==> config.mk <==
export PLATFORM = asap7
export DESIGN_NAME = uart_rx_flat
export DESIGN_NICKNAME = d
export VERILOG_FILES = /design/src/rtl/uart_pkg.sv /design/src/rtl/uart_rx_if.sv /design/src/rtl/uart_baud_tick.sv /design/src/rtl/uart_rx.sv /design/src/flat_wrapper.sv
export SDC_FILE = /design/constraint.sdc
export NUM_CORES = 1
export LEC_CHECK = 0
export BUFFER_PORTS_ARGS = -buffer_cell BUFx3_ASAP7_75t_R
export CORE_MARGIN = 1.2
export CORE_UTILIZATION = 45
export CORNER = BC
export CTS_CLUSTER_SIZE = 30
export DETAILED_ROUTE_END_ITERATION = 8
export PLACE_DENSITY_LB_ADDON = 0.08
export REMOVE_ABC_BUFFERS = 1
export SETUP_SLACK_MARGIN = 30.0
export SYNTH_ARGS = -nofsm -noshare
export SYNTH_HDL_FRONTEND = slang
export SYNTH_HIERARCHICAL = 1
export SYNTH_MINIMUM_KEEP_SIZE = 0
export SYNTH_SLANG_ARGS = --single-unit
==> constraint.sdc <==
# times in ps, capacitances in fF
create_clock -name clk -period 430 [get_ports clk]
set_input_delay 86 -clock clk [delete_from_list [all_inputs] [get_ports clk]]
set_output_delay 86 -clock clk [all_outputs]
set_load 1 [all_outputs]
==> src/rtl/uart_pkg.sv <==
// Shared UART receiver types and constants.
package uart_pkg;
  typedef enum logic [1:0] {IDLE, START, DATA, STOP} rx_state_e;
  localparam int OVERSAMPLE = 16;
  localparam int DATA_BITS  = 8;

  function automatic int calc_div(input int clk_freq, input int baud);
    return clk_freq / (baud * OVERSAMPLE);
  endfunction
endpackage

==> src/rtl/uart_rx_if.sv <==
// Serial input and byte-output bundle of the UART receiver.
interface uart_rx_if;
  logic       rx;
  logic [7:0] dout;
  logic       rx_done;
  logic       frame_err;

  modport master (input rx, output dout, rx_done, frame_err);
  modport slave  (output rx, input dout, rx_done, frame_err);
endinterface

==> src/rtl/uart_baud_tick.sv <==
// Free-running divider producing a one-cycle tick every DIV clocks.
module uart_baud_tick #(
  parameter int DIV = 54
) (
  input  logic clk,
  input  logic rst_n,
  output logic tick
);
  localparam int W = (DIV > 1) ? $clog2(DIV) : 1;

  logic [W-1:0] cnt;

  always_ff @(posedge clk) begin
    if (!rst_n) begin
      cnt  <= '0;
      tick <= 1'b0;
    end else begin
      tick <= (cnt == W'(DIV - 1));
      cnt  <= (cnt == W'(DIV - 1)) ? '0 : cnt + 1'b1;
    end
  end
endmodule

==> src/rtl/uart_rx.sv <==
// 8N1 UART receiver, 16x oversampled, mid-bit sampling with start-glitch reject.
module uart_rx
  import uart_pkg::*;
#(
  parameter int CLK_FREQ = 100_000_000,
  parameter int BAUD     = 115_200
) (
  input  logic     clk,
  input  logic     rst_n,
  uart_rx_if.master bus
);
  localparam int DIV = calc_div(CLK_FREQ, BAUD);

  logic       rx_meta, rx_s;
  logic       tick;
  rx_state_e  state;
  logic [3:0] tick_cnt;
  logic [2:0] bit_cnt;
  logic [7:0] shreg;

  uart_baud_tick #(.DIV(DIV)) u_tick (.clk(clk), .rst_n(rst_n), .tick(tick));

  // Synchronizer resets to the idle level so reset never looks like a start bit.
  always_ff @(posedge clk) begin
    if (!rst_n) begin
      rx_meta <= 1'b1;
      rx_s    <= 1'b1;
    end else begin
      rx_meta <= bus.rx;
      rx_s    <= rx_meta;
    end
  end

  always_ff @(posedge clk) begin
    if (!rst_n) begin
      state         <= IDLE;
      tick_cnt      <= '0;
      bit_cnt       <= '0;
      shreg         <= '0;
      bus.dout      <= '0;
      bus.rx_done   <= 1'b0;
      bus.frame_err <= 1'b0;
    end else begin
      bus.rx_done   <= 1'b0;
      bus.frame_err <= 1'b0;
      if (tick) begin
        case (state)
          IDLE: if (!rx_s) begin
            state    <= START;
            tick_cnt <= '0;
          end
          START: if (tick_cnt == 4'd7) begin
            state    <= rx_s ? IDLE : DATA;
            tick_cnt <= '0;
            bit_cnt  <= '0;
          end else begin
            tick_cnt <= tick_cnt + 1'b1;
          end
          DATA: if (tick_cnt == 4'(OVERSAMPLE - 1)) begin
            tick_cnt <= '0;
            shreg    <= {rx_s, shreg[7:1]};
            if (bit_cnt == 3'(DATA_BITS - 1)) state <= STOP;
            else bit_cnt <= bit_cnt + 1'b1;
          end else begin
            tick_cnt <= tick_cnt + 1'b1;
          end
          STOP: if (tick_cnt == 4'(OVERSAMPLE - 1)) begin
            tick_cnt <= '0;
            state    <= IDLE;
            if (rx_s) begin
              bus.dout    <= shreg;
              bus.rx_done <= 1'b1;
            end else begin
              bus.frame_err <= 1'b1;
            end
          end else begin
            tick_cnt <= tick_cnt + 1'b1;
          end
          default: state <= IDLE;
        endcase
      end
    end
  end
endmodule

==> src/flat_wrapper.sv <==
// flat-port wrapper written by rule: the top's interface ports become plain ports
module uart_rx_flat import uart_pkg::*;
#(
  parameter int CLK_FREQ = 100_000_000,
  parameter int BAUD     = 115_200
)
  (clk, rst_n, bus_rx, bus_dout, bus_rx_done, bus_frame_err);
  uart_rx_if bus_i ();
  input  logic clk;
  input  logic rst_n;
  input wire logic [$bits(bus_i.rx)-1:0] bus_rx;
  output wire logic [$bits(bus_i.dout)-1:0] bus_dout;
  output wire logic [$bits(bus_i.rx_done)-1:0] bus_rx_done;
  output wire logic [$bits(bus_i.frame_err)-1:0] bus_frame_err;
  assign bus_i.rx = bus_rx;
  assign bus_dout = bus_i.dout;
  assign bus_rx_done = bus_i.rx_done;
  assign bus_frame_err = bus_i.frame_err;
  uart_rx #(.CLK_FREQ(CLK_FREQ), .BAUD(BAUD)) u_core (.clk(clk), .rst_n(rst_n), .bus(bus_i));
endmodule
==> results of run 1 <==
==> registers in the layout, summed over array words and instances, names as in the netlist <==
name / count
u_core/bus.dout: 8
u_core/shreg: 8
u_core/u_tick/cnt: 6
u_core/tick_cnt: 4
u_core/bit_cnt: 3
u_core/state: 2
u_core/bus.frame_err: 1
u_core/bus.rx_done: 1
u_core/rx_meta: 1
u_core/rx_s: 1
u_core/u_tick/tick: 1
==> how the worst max path moves through the flow <==
stage | from | end | depth (start not counted)
global route | u_core/tick_cnt[3] | u_core/bit_cnt[2] | 5
floorplan | u_core/tick_cnt[3] | u_core/bit_cnt[2] | 5
detailed placement | u_core/tick_cnt[3] | u_core/bit_cnt[2] | 5
CTS | u_core/tick_cnt[3] | u_core/bit_cnt[2] | 5
finish | u_core/tick_cnt[3] | u_core/bit_cnt[2] | 5
global placement | u_core/tick_cnt[3] | u_core/bit_cnt[2] | 5
==> per-layer routing <==
layer,wire [um],vias to the layer above,track usage
M1,-,614,-
M2,139,753,0.1040
M3,148,54,0.08403
M4,23,14,0.02494
M5,10,0,0.01747
M6,0,0,0
M7,0,-,0
==> cell usage in the layout, fill, tap and decap left out, types with 2 or more instances in the layout <==
cell type  count
OAI21x1        4
OR5x1          3
OR4x1          3
OR3x1          5
DFFHQNx1      36
OA21x2         5
BUFx2          7
NOR2x1         4
AND3x2         2
INVx1         33
AND2x2         6
OR2x2          2
BUFx3         12
XOR2x2         2
NAND2x1       23
AND3x1         9
AO21x1         6
OA211x2       19
AND4x2         2
==> final cells by class <==
type                    instances  area (sq um)  share of cell area
well taps                      52         1.516             0.05994
clock buffers                   8        0.6269             0.02478
multi-input cells             101         10.16              0.4017
repair buffers                 12         1.050             0.04150
inverters                      33         1.443             0.05706
flip-flops and latches         36         10.50              0.4150
==> power by group <==
| group | leakage (uW) | internal (uW) | switching, uW |
|---|---|---|---|
| clock | 0.000391 | 27.2 | 41.1 |
| sequential | 0.00587 | 127 | 1.90 |
| combinational | 0.00956 | 2.77 | 2.78 |
==> cells by family after synthesis <==
family / Yosys count / synth area share
AO/OA/AOI/OAI: 35 / 0.1649
flip-flops: 36 / 0.4514
XOR/XNOR: 2 / 0.01379
AND/OR/NAND/NOR: 64 / 0.2583
buffers and inverters: 44 / 0.1116
==> stage by stage <==
step	instances	setup WS [ps]	cell area [sq um]	util	hold slack, ps
final	242	203.4	25.30	0.5055	31.14
after global routing	242	194.6	25.30	0.5055	32.43
after CTS	242	205.5	25.30	0.5055	31.28
after detailed placement	234	203.1	24.67	0.4930	30.63
after global placement	234	205.7	24.67	0.4930	30.46
after floorplan	170	214.9	22.10	-	30.18
==> cells in the mapped netlist <==
| master | count | area, sq um |
|---|---|---|
| OA21x2 | 5 | 0.5103 |
| INVx1 | 33 | 1.443 |
| AND2x2 | 6 | 0.5249 |
| OR2x2 | 2 | 0.1750 |
| OA211x2 | 19 | 2.216 |
| BUFx4f | 1 | 0.1166 |
| OR4x2 | 1 | 0.1166 |
| AND4x2 | 2 | 0.2333 |
| AO21x1 | 6 | 0.5249 |
| OR3x4 | 1 | 0.1312 |
| NOR2x1 | 4 | 0.3499 |
| DFFHQNx1 | 36 | 10.50 |
| BUFx3 | 1 | 0.08748 |
| BUFx2 | 5 | 0.3645 |
| OR3x1 | 5 | 0.4374 |
| XOR2x2 | 2 | 0.3208 |
| AO32x1 | 1 | 0.1166 |
| AND3x1 | 9 | 0.7873 |
| NOR3x1 | 1 | 0.1604 |
| OR4x1 | 3 | 0.3062 |
| NAND2x1 | 23 | 2.012 |
| AND4x1 | 1 | 0.1021 |
| OAI21x1 | 4 | 0.4666 |
| AND3x2 | 2 | 0.2041 |
| AND5x1 | 1 | 0.1166 |
| OR5x1 | 3 | 0.3499 |
| BUFx6f | 4 | 0.5832 |
==> worst register-to-register path: stages (launching register included) <==
cell and delay, ps:
DFFHQNx1 53, OR4x1 35, OR4x1 70, OR4x1 40, INVx1 7, OA21x2 15
==> results.py, run 1 <==
metrics = {
    "power": {
        "leakage_uw": 0.01582,
        "vdd_drop_max_mv": 1.501,
        "power_uw": 202.2,
        "powerDensity_nw_per_um2": 7995,
    },
    "floorplan": {
        "core_sq_um": 50.04,
        "die_w_um": 9.588,
        "io_pins": 13,
        "dieArea_sq_um": 91.93,
        "initial_core_util": 0.4647,
        "rows": 26,
        "die_height_um": 9.588,
    },
    "critical_path": {
        "critical_path_class": "reg -> reg",
        "cp.required_ps": 460,
        "regToRegSetupSlack_ps": 203,
        "cp_max_fo": 19,
        "crit_path_frequent_cell": "OR4x1",
        "critPathTopFamily": "simple AND/OR/NAND/NOR gates",
        "max_stage_delay_ps": 70,
        "cp_cell_sequence": "OR4x1, OR4x1, OR4x1, INVx1, OA21x2",
        "r2r_start": "u_core/tick_cnt[3]",
        "end_kind": "register",
        "r2r.worst_path.cells": 5,
        "critPathBufInv": 1,
        "crit_arrival_ps": 257,
        "start_kind": "register",
        "slowest_stage": "OR4x1",
        "r2r_end": "u_core/bit_cnt[2]",
    },
    "logic_synthesis": {
        "yosys_register_bits": 36,
        "syn_inst": 181,
        "yosys_warnings": 34,
        "synth_area_sq_um": 23.26,
        "avgSynthCellArea_sq_um": 0.1285,
        "yosysSeqAreaShare": 0.4514,
        "synth.distinct_cells": 27,
    },
    "layout": {
        "antenna_cells": 0,
        "areaGrowthSynthToFinish_pct": 8.778,
        "num-fill-cells": 247,
        "nets": 192,
        "drive_gt1_frac": 0.3158,
    },
    "sta": {
        "fin_crit_sh": 0.5269,
        "final-setup-viol-count": 0,
        "report.final.slew_viol_count": 0,
        "worst_slew_pin_slew_ps": 116.9,
        "slew-limit-headroom": 0.6348,
        "skew_ps": 2.672,
        "fin_crit_ps": 226.6,
        "fmaxAchievable_mhz": 4414,
        "rsz0062_at_grt": "false",
        "hold_violations": 0,
        "setup_tns_ps": 0,
    },
    "clock_network": {
        "cts_root_buffer": "BUFx2",
        "cts_tree": "built",
        "path_clk_slew_ps": 24,
        "cts_setup_buffers": 0,
        "cts_buffer_depth": 2,
        "clock_sinks": 36,
        "clkLatencyLatePin_ps": 37,
        "cts_hold_buf": 0,
        "cts_resized": 0,
        "cts-buffers-inserted": 5,
        "htree_levels": 2,
    },
    "hold_path": {
        "worstHoldPathType": "reg -> reg",
        "hold_start": "u_core/rx_meta",
        "worstHoldEndpoint": "u_core/rx_s",
        "whs_path_depth": 1,
    },
    "routing": {
        "num_vias": 1435,
        "drc": 0,
        "drtIter0Drc": 32,
        "drt_first_pass_iters": 2,
        "routed_wl_um": 322,
        "viasPerCell": 5.930,
        "post_drt_wl_per_cell_um": 1.331,
        "ant_nets": 0,
    },
    "global_routing": {
        "grt_max_degree": 36,
        "grt_pass1_wl_um": 553,
        "grt_usage": 0.04682,
        "first_global_vias": 1316,
        "overflow": 0,
    },
    "run": {
        "maxCapViolations": 0,
    },
    "place": {
        "dp.final_hpwl_um": 213.2,
        "finalWeightedCongestion": 0.5268,
        "io_buffer_count": 12,
    },
    "status": {
        "status": "completed",
    },
}
Power figures use the tool's default switching activity.
==> run 2, diff against run 1 <==
==> constraint.sdc (replaced) <==
# times in ps, capacitances in fF
create_clock -name clk -period 235 [get_ports clk]
set_input_delay 47 -clock clk [delete_from_list [all_inputs] [get_ports clk]]
set_output_delay 47 -clock clk [all_outputs]
set_load 1 [all_outputs]
==> results.py, run 2 (synthesis results as in run 1) <==
metrics = {
    "status": {
        "status": "completed",
    },
    "sta": {
        "fin_ws_ps": 43.63,
        "hold_violations": 0,
        "fin_crit_ps": 191.4,
        "worst_slew_pin_slew_ps": 64.72,
        "final-setup-viol-count": 0,
        "fin_crit_sh": 0.8143,
        "fmaxAchievable_mhz": 5225,
        "rsz0062_at_grt": "false",
        "skew_ps": 3.029,
        "report.final.slew_viol_count": 0,
        "setup_tns_ps": 0,
        "slew-limit-headroom": 0.7977,
    },
    "clock_network": {
        "cts_resized": 0,
        "cts-buffers-inserted": 5,
        "cts_tree": "built",
        "cts_hold_buf": 0,
        "htree_levels": 2,
        "clkLatencyLatePin_ps": 39,
        "cts_setup_buffers": 0,
        "cts_buffer_depth": 2,
        "clock_sinks": 36,
        "cts_root_buffer": "BUFx2",
        "path_clk_slew_ps": 25,
    },
    "layout": {
        "drive_gt1_frac": 0.3264,
        "areaGrowthSynthToFinish_pct": 11.98,
        "reg.largest.list": "u_core/bus.dout x8, u_core/shreg x8, u_core/u_tick/cnt x6",
        "antenna_cells": 0,
        "num-fill-cells": 252,
        "final_common_cell": "DFFHQNx1",
        "final_core_util": 0.5204,
        "final_cell_mix": "DFFHQNx1 (36), INVx1 (33), NAND2x1 (23), OA211x2 (19), BUFx3 (15)",
        "nets": 195,
    },
    "global_routing": {
        "first_global_vias": 1324,
        "grt_max_degree": 36,
        "grt_pass1_wl_um": 554,
        "grt_usage": 0.04777,
        "overflow": 0,
    },
    "power": {
        "vdd_drop_max_mv": 5.788,
        "powerDensity_nw_per_um2": 17050,
        "leakage_uw": 0.01685,
    },
    "place": {
        "pre_cts_slack_ps": 44.65,
        "finalWeightedCongestion": 0.5153,
        "dp.final_hpwl_um": 231.8,
        "io_buffer_count": 12,
    },
    "routing": {
        "drt-m2-wl_um": 146,
        "drt_first_pass_iters": 2,
        "top_layer": "M5",
        "m4_length_um": 24,
        "num_vias": 1508,
        "routed_wl_um": 334,
        "viasPerCell": 6.155,
        "drtIter0Drc": 22,
        "post_drt_wl_per_cell_um": 1.363,
        "m3WireLength_um": 153,
        "ant_nets": 0,
        "drc": 0,
    },
    "critical_path": {
        "cp_max_fo": 16,
        "end_kind": "register",
        "regToRegSetupSlack_ps": 44,
        "cp.required_ps": 267,
        "crit_arrival_ps": 223,
        "r2r_end": "u_core/bus.dout[6]",
        "r2r_start": "u_core/tick_cnt[3]",
        "critical_path_class": "reg -> reg",
        "r2r.worst_path.cells": 5,
        "setup.worst_path.end": "u_core/bus.dout[6]",
        "critPathLaunch": "u_core/tick_cnt[3]",
        "start_kind": "register",
    },
    "hold_path": {
        "worstHoldPathType": "in -> reg",
    },
    "floorplan": {
        "initial_core_util": 0.4647,
        "die_height_um": 9.588,
        "core_sq_um": 50.04,
        "io_pins": 13,
        "rows": 26,
        "dieArea_sq_um": 91.93,
        "die_w_um": 9.588,
    },
    "run": {
        "maxCapViolations": 0,
    },
}
run 2: cell types whose count changed in the layout (fill, tap and decap cells not counted):
cell    before  now
BUFx24       0    1
BUFx2        7    5
BUFx4f       1    0
BUFx3       12   15
INVx3        0    1
BUFx12       0    1
run 2: how the worst min path moves through the flow:
| stage | depth (start not counted) | slack [ps] | end | from |
|---|---|---|---|---|
| after floorplan | 1 | 30 | u_core/rx_s | u_core/rx_meta |
| after global placement | 1 | 31 | u_core/rx_s | u_core/rx_meta |
| after detailed placement | 1 | 31 | u_core/rx_s | u_core/rx_meta |
| after CTS | 3 | 14 | u_core/rx_meta | bus_rx |
| after global routing | 3 | 12 | u_core/rx_meta | bus_rx |
| final | 3 | 15 | u_core/rx_meta | bus_rx |
run 2: layout make-up:
class	instances	area, sq um	area share
timing repair buffer	15	1.312	0.05039
inverter	33	1.443	0.05543
clock inverter	1	0.07290	0.002800
sequential	36	10.50	0.4031
multi-input combinational	101	10.16	0.3903
clock buffer	7	1.035	0.03975
tap	52	1.516	0.05823
run 2: power breakdown:
| group | switching (uW) | total (uW) | internal, uW |
|---|---|---|---|
| combinational | 5.20 | 10.3 | 5.08 |
| clock | 82.4 | 199 | 116 |
| sequential | 3.44 | 235 | 232 |
| total | 91.0 | 444 | 353 |
run 2: per-layer routing:
metal,up-vias,global-route usage
M1,620,-
M2,818,0.1064
M3,59,0.08612
M4,11,0.02449
M5,0,0.01794
M6,0,0
M7,-,0
run 2: worst max-delay path, stage by stage, from the launching register on:
cell and delay, ps:
DFFHQNx1 53, OR4x1 36, OR5x1 34, BUFx3 24, NAND2x1 11, OA211x2 20
run 2: metrics by stage:
| step | hold slack, ps | power (uW) | cell area [sq um] | instances |
|---|---|---|---|---|
| 2_1_floorplan | 30.18 | 250.0 | 22.10 | 170 |
| 3_3_place_gp | 30.67 | 254.7 | 24.93 | 237 |
| 3_5_place_dp | 31.43 | 254.7 | 24.93 | 237 |
| 4_1_cts | 13.86 | 446.8 | 26.04 | 245 |
| 5_1_grt | 12.27 | 453.9 | 26.04 | 245 |
| 6_report | 14.90 | 444.0 | 26.04 | 245 |
==> run 3, diff against run 2 <==
==> constraint.sdc (replaced) <==
# times in ps, capacitances in fF
create_clock -name clk -period 170 [get_ports clk]
set_input_delay 34 -clock clk [delete_from_list [all_inputs] [get_ports clk]]
set_output_delay 34 -clock clk [all_outputs]
set_load 1 [all_outputs]
==> results.py, run 3 (synthesis results as in run 1) <==
metrics = {
    "sta": {
        "slew-limit-headroom": 0.8570,
        "rsz0062_at_grt": "true",
        "fin_ws_ps": -1.501,
        "fin_worst_hold_slack_ps": 2.839,
        "final-setup-viol-count": 2,
        "hold_violations": 0,
        "worst_slew_pin_slew_ps": 45.77,
        "setup_tns_ps": -1.595,
        "skew_ps": 2.512,
        "report.final.slew_viol_count": 0,
        "fmaxAchievable_mhz": 5831,
        "fin_crit_sh": 1.009,
        "fin_crit_ps": 171.5,
    },
    "routing": {
        "m3WireLength_um": 185,
        "drtIter0Drc": 33,
        "drt-m2-wl_um": 167,
        "post_drt_wl_per_cell_um": 1.393,
        "m4_length_um": 20,
        "ant_nets": 0,
        "drc": 0,
        "num_vias": 1629,
        "drt_first_pass_iters": 4,
        "routed_wl_um": 383,
        "viasPerCell": 5.924,
    },
    "critical_path": {
        "regToRegSetupSlack_ps": -2,
        "start_kind": "register",
        "crit_arrival_ps": 202,
        "end_kind": "register",
        "critical_path_class": "reg -> reg",
        "r2r_end": "u_core/bus.dout[7]",
        "critPathLaunch": "u_core/tick_cnt[3]",
        "cp.required_ps": 201,
        "r2r.worst_path.cells": 5,
        "cp_max_fo": 8,
        "r2r_start": "u_core/tick_cnt[3]",
    },
    "clock_network": {
        "clock_sinks": 36,
        "cts_buffer_depth": 2,
        "htree_levels": 2,
        "cts-buffers-inserted": 5,
        "cts_tree": "built",
        "cts_root_buffer": "BUFx2",
        "clkLatencyLatePin_ps": 37,
        "path_clk_slew_ps": 24,
        "cts_hold_buf": 0,
    },
    "floorplan": {
        "die_height_um": 9.588,
        "io_pins": 13,
        "initial_core_util": 0.4647,
        "die_w_um": 9.588,
        "rows": 26,
        "core_sq_um": 50.04,
        "dieArea_sq_um": 91.93,
    },
    "place": {
        "pre_cts_slack_ps": -12.51,
        "place_area_sq_um": 25.84,
        "io_buffer_count": 12,
        "finalWeightedCongestion": 0.4976,
        "dp.final_hpwl_um": 234.9,
        "dpl.cell_count": 246,
    },
    "power": {
        "powerDensity_nw_per_um2": 18050,
        "leakage_uw": 0.02139,
        "vdd_drop_max_mv": 3.711,
    },
    "status": {
        "violations": "setup timing",
        "status": "complete, but fails checks",
    },
    "hold_path": {
        "worstHoldPathType": "in -> reg",
        "whs_path_depth": 3,
        "hold_start": "bus_rx",
        "worstHoldEndpoint": "u_core/rx_meta",
    },
    "run": {
        "maxCapViolations": 0,
    },
    "global_routing": {
        "grt_pass1_wl_um": 631,
        "overflow": 0,
        "grt_max_degree": 26,
        "first_global_vias": 1490,
        "grt_usage": 0.05421,
    },
    "layout": {
        "final_cell_mix": "BUFx3 (41), INVx1 (33), DFFHQNx1 (33), NAND2x1 (22), OA211x2 (19)",
        "reg.largest.list": "u_core/bus.dout x8, u_core/shreg x8, u_core/u_tick/cnt x6",
        "drive_gt1_frac": 0.4350,
        "fin_cells": 275,
        "areaGrowthSynthToFinish_pct": 22.82,
        "nets": 226,
        "final_common_cell": "BUFx3",
        "antenna_cells": 0,
        "final_area_sq_um": 28.56,
    },
}
run 3: cell count changes in the layout (fill, tap and decap cells not counted), moves of 2 or more:
cell / change
DFFHQNx2: +3
BUFx6f: +4
BUFx3: +26
BUFx4f: +2
DFFHQNx1: -3
run 3: how the worst max path moves through the flow:
stage / endpoint / slack, ps
after CTS: u_core/bus.dout[5] / 1
after detailed placement: u_core/shreg[6] / -13
final: u_core/bus.dout[7] / -2
after floorplan: u_core/bit_cnt[2] / -45
after global routing: u_core/bus.dout[7] / -6
after global placement: u_core/bus.dout[3] / -11
run 3: timing repair:
action | CTS | global route
pin swaps | 26 | 13
endpoints found under the hold margin | 0 | 0
setup buffers | 10 | 11
setup endpoints to repair | 27 | 36
gates cloned | 1 | 0
gates resized for setup | 2 | 2
run 3: report_power, final:
part	leakage, uW	internal (uW)	switching [uW]
combinational	0.0150	11.3	9.63
sequential	0.00599	321	3.62
clock	0.000391	68.0	102
total	0.0214	400	116
run 3: critical path, stage by stage (launching register included):
cell and delay, ps:
DFFHQNx1 42, OR4x1 33, OR5x1 38, BUFx6f 20
NAND2x1 10, OA211x2 20
run 3: per-layer routing:
layer | GRT usage | part of all wire | vias up
M7 | 0 | 0 | -
M6 | 0 | 0 | 0
M5 | 0.01841 | 0.023 | 0
M4 | 0.02404 | 0.052 | 13
M3 | 0.1043 | 0.48 | 50
M2 | 0.1181 | 0.44 | 885
M1 | - | - | 681
run 3: layout make-up:
| class | instances | area, sq um |
|---|---|---|
| fill | 273 | 21.48 |
| sequential | 36 | 10.54 |
| multi-input combinational | 101 | 10.22 |
| timing repair buffer | 46 | 4.243 |
| tap | 52 | 1.516 |
| inverter | 33 | 1.443 |
| clock buffer | 7 | 0.5978 |
run 3: metrics by stage:
step / power (uW) / utilization
5_1_grt: 529.4 / 0.5708
2_1_floorplan: 345.6 / -
6_report: 515.5 / 0.5708
3_5_place_dp: 353.0 / 0.5163
3_3_place_gp: 352.8 / 0.5163
4_1_cts: 514.3 / 0.5510
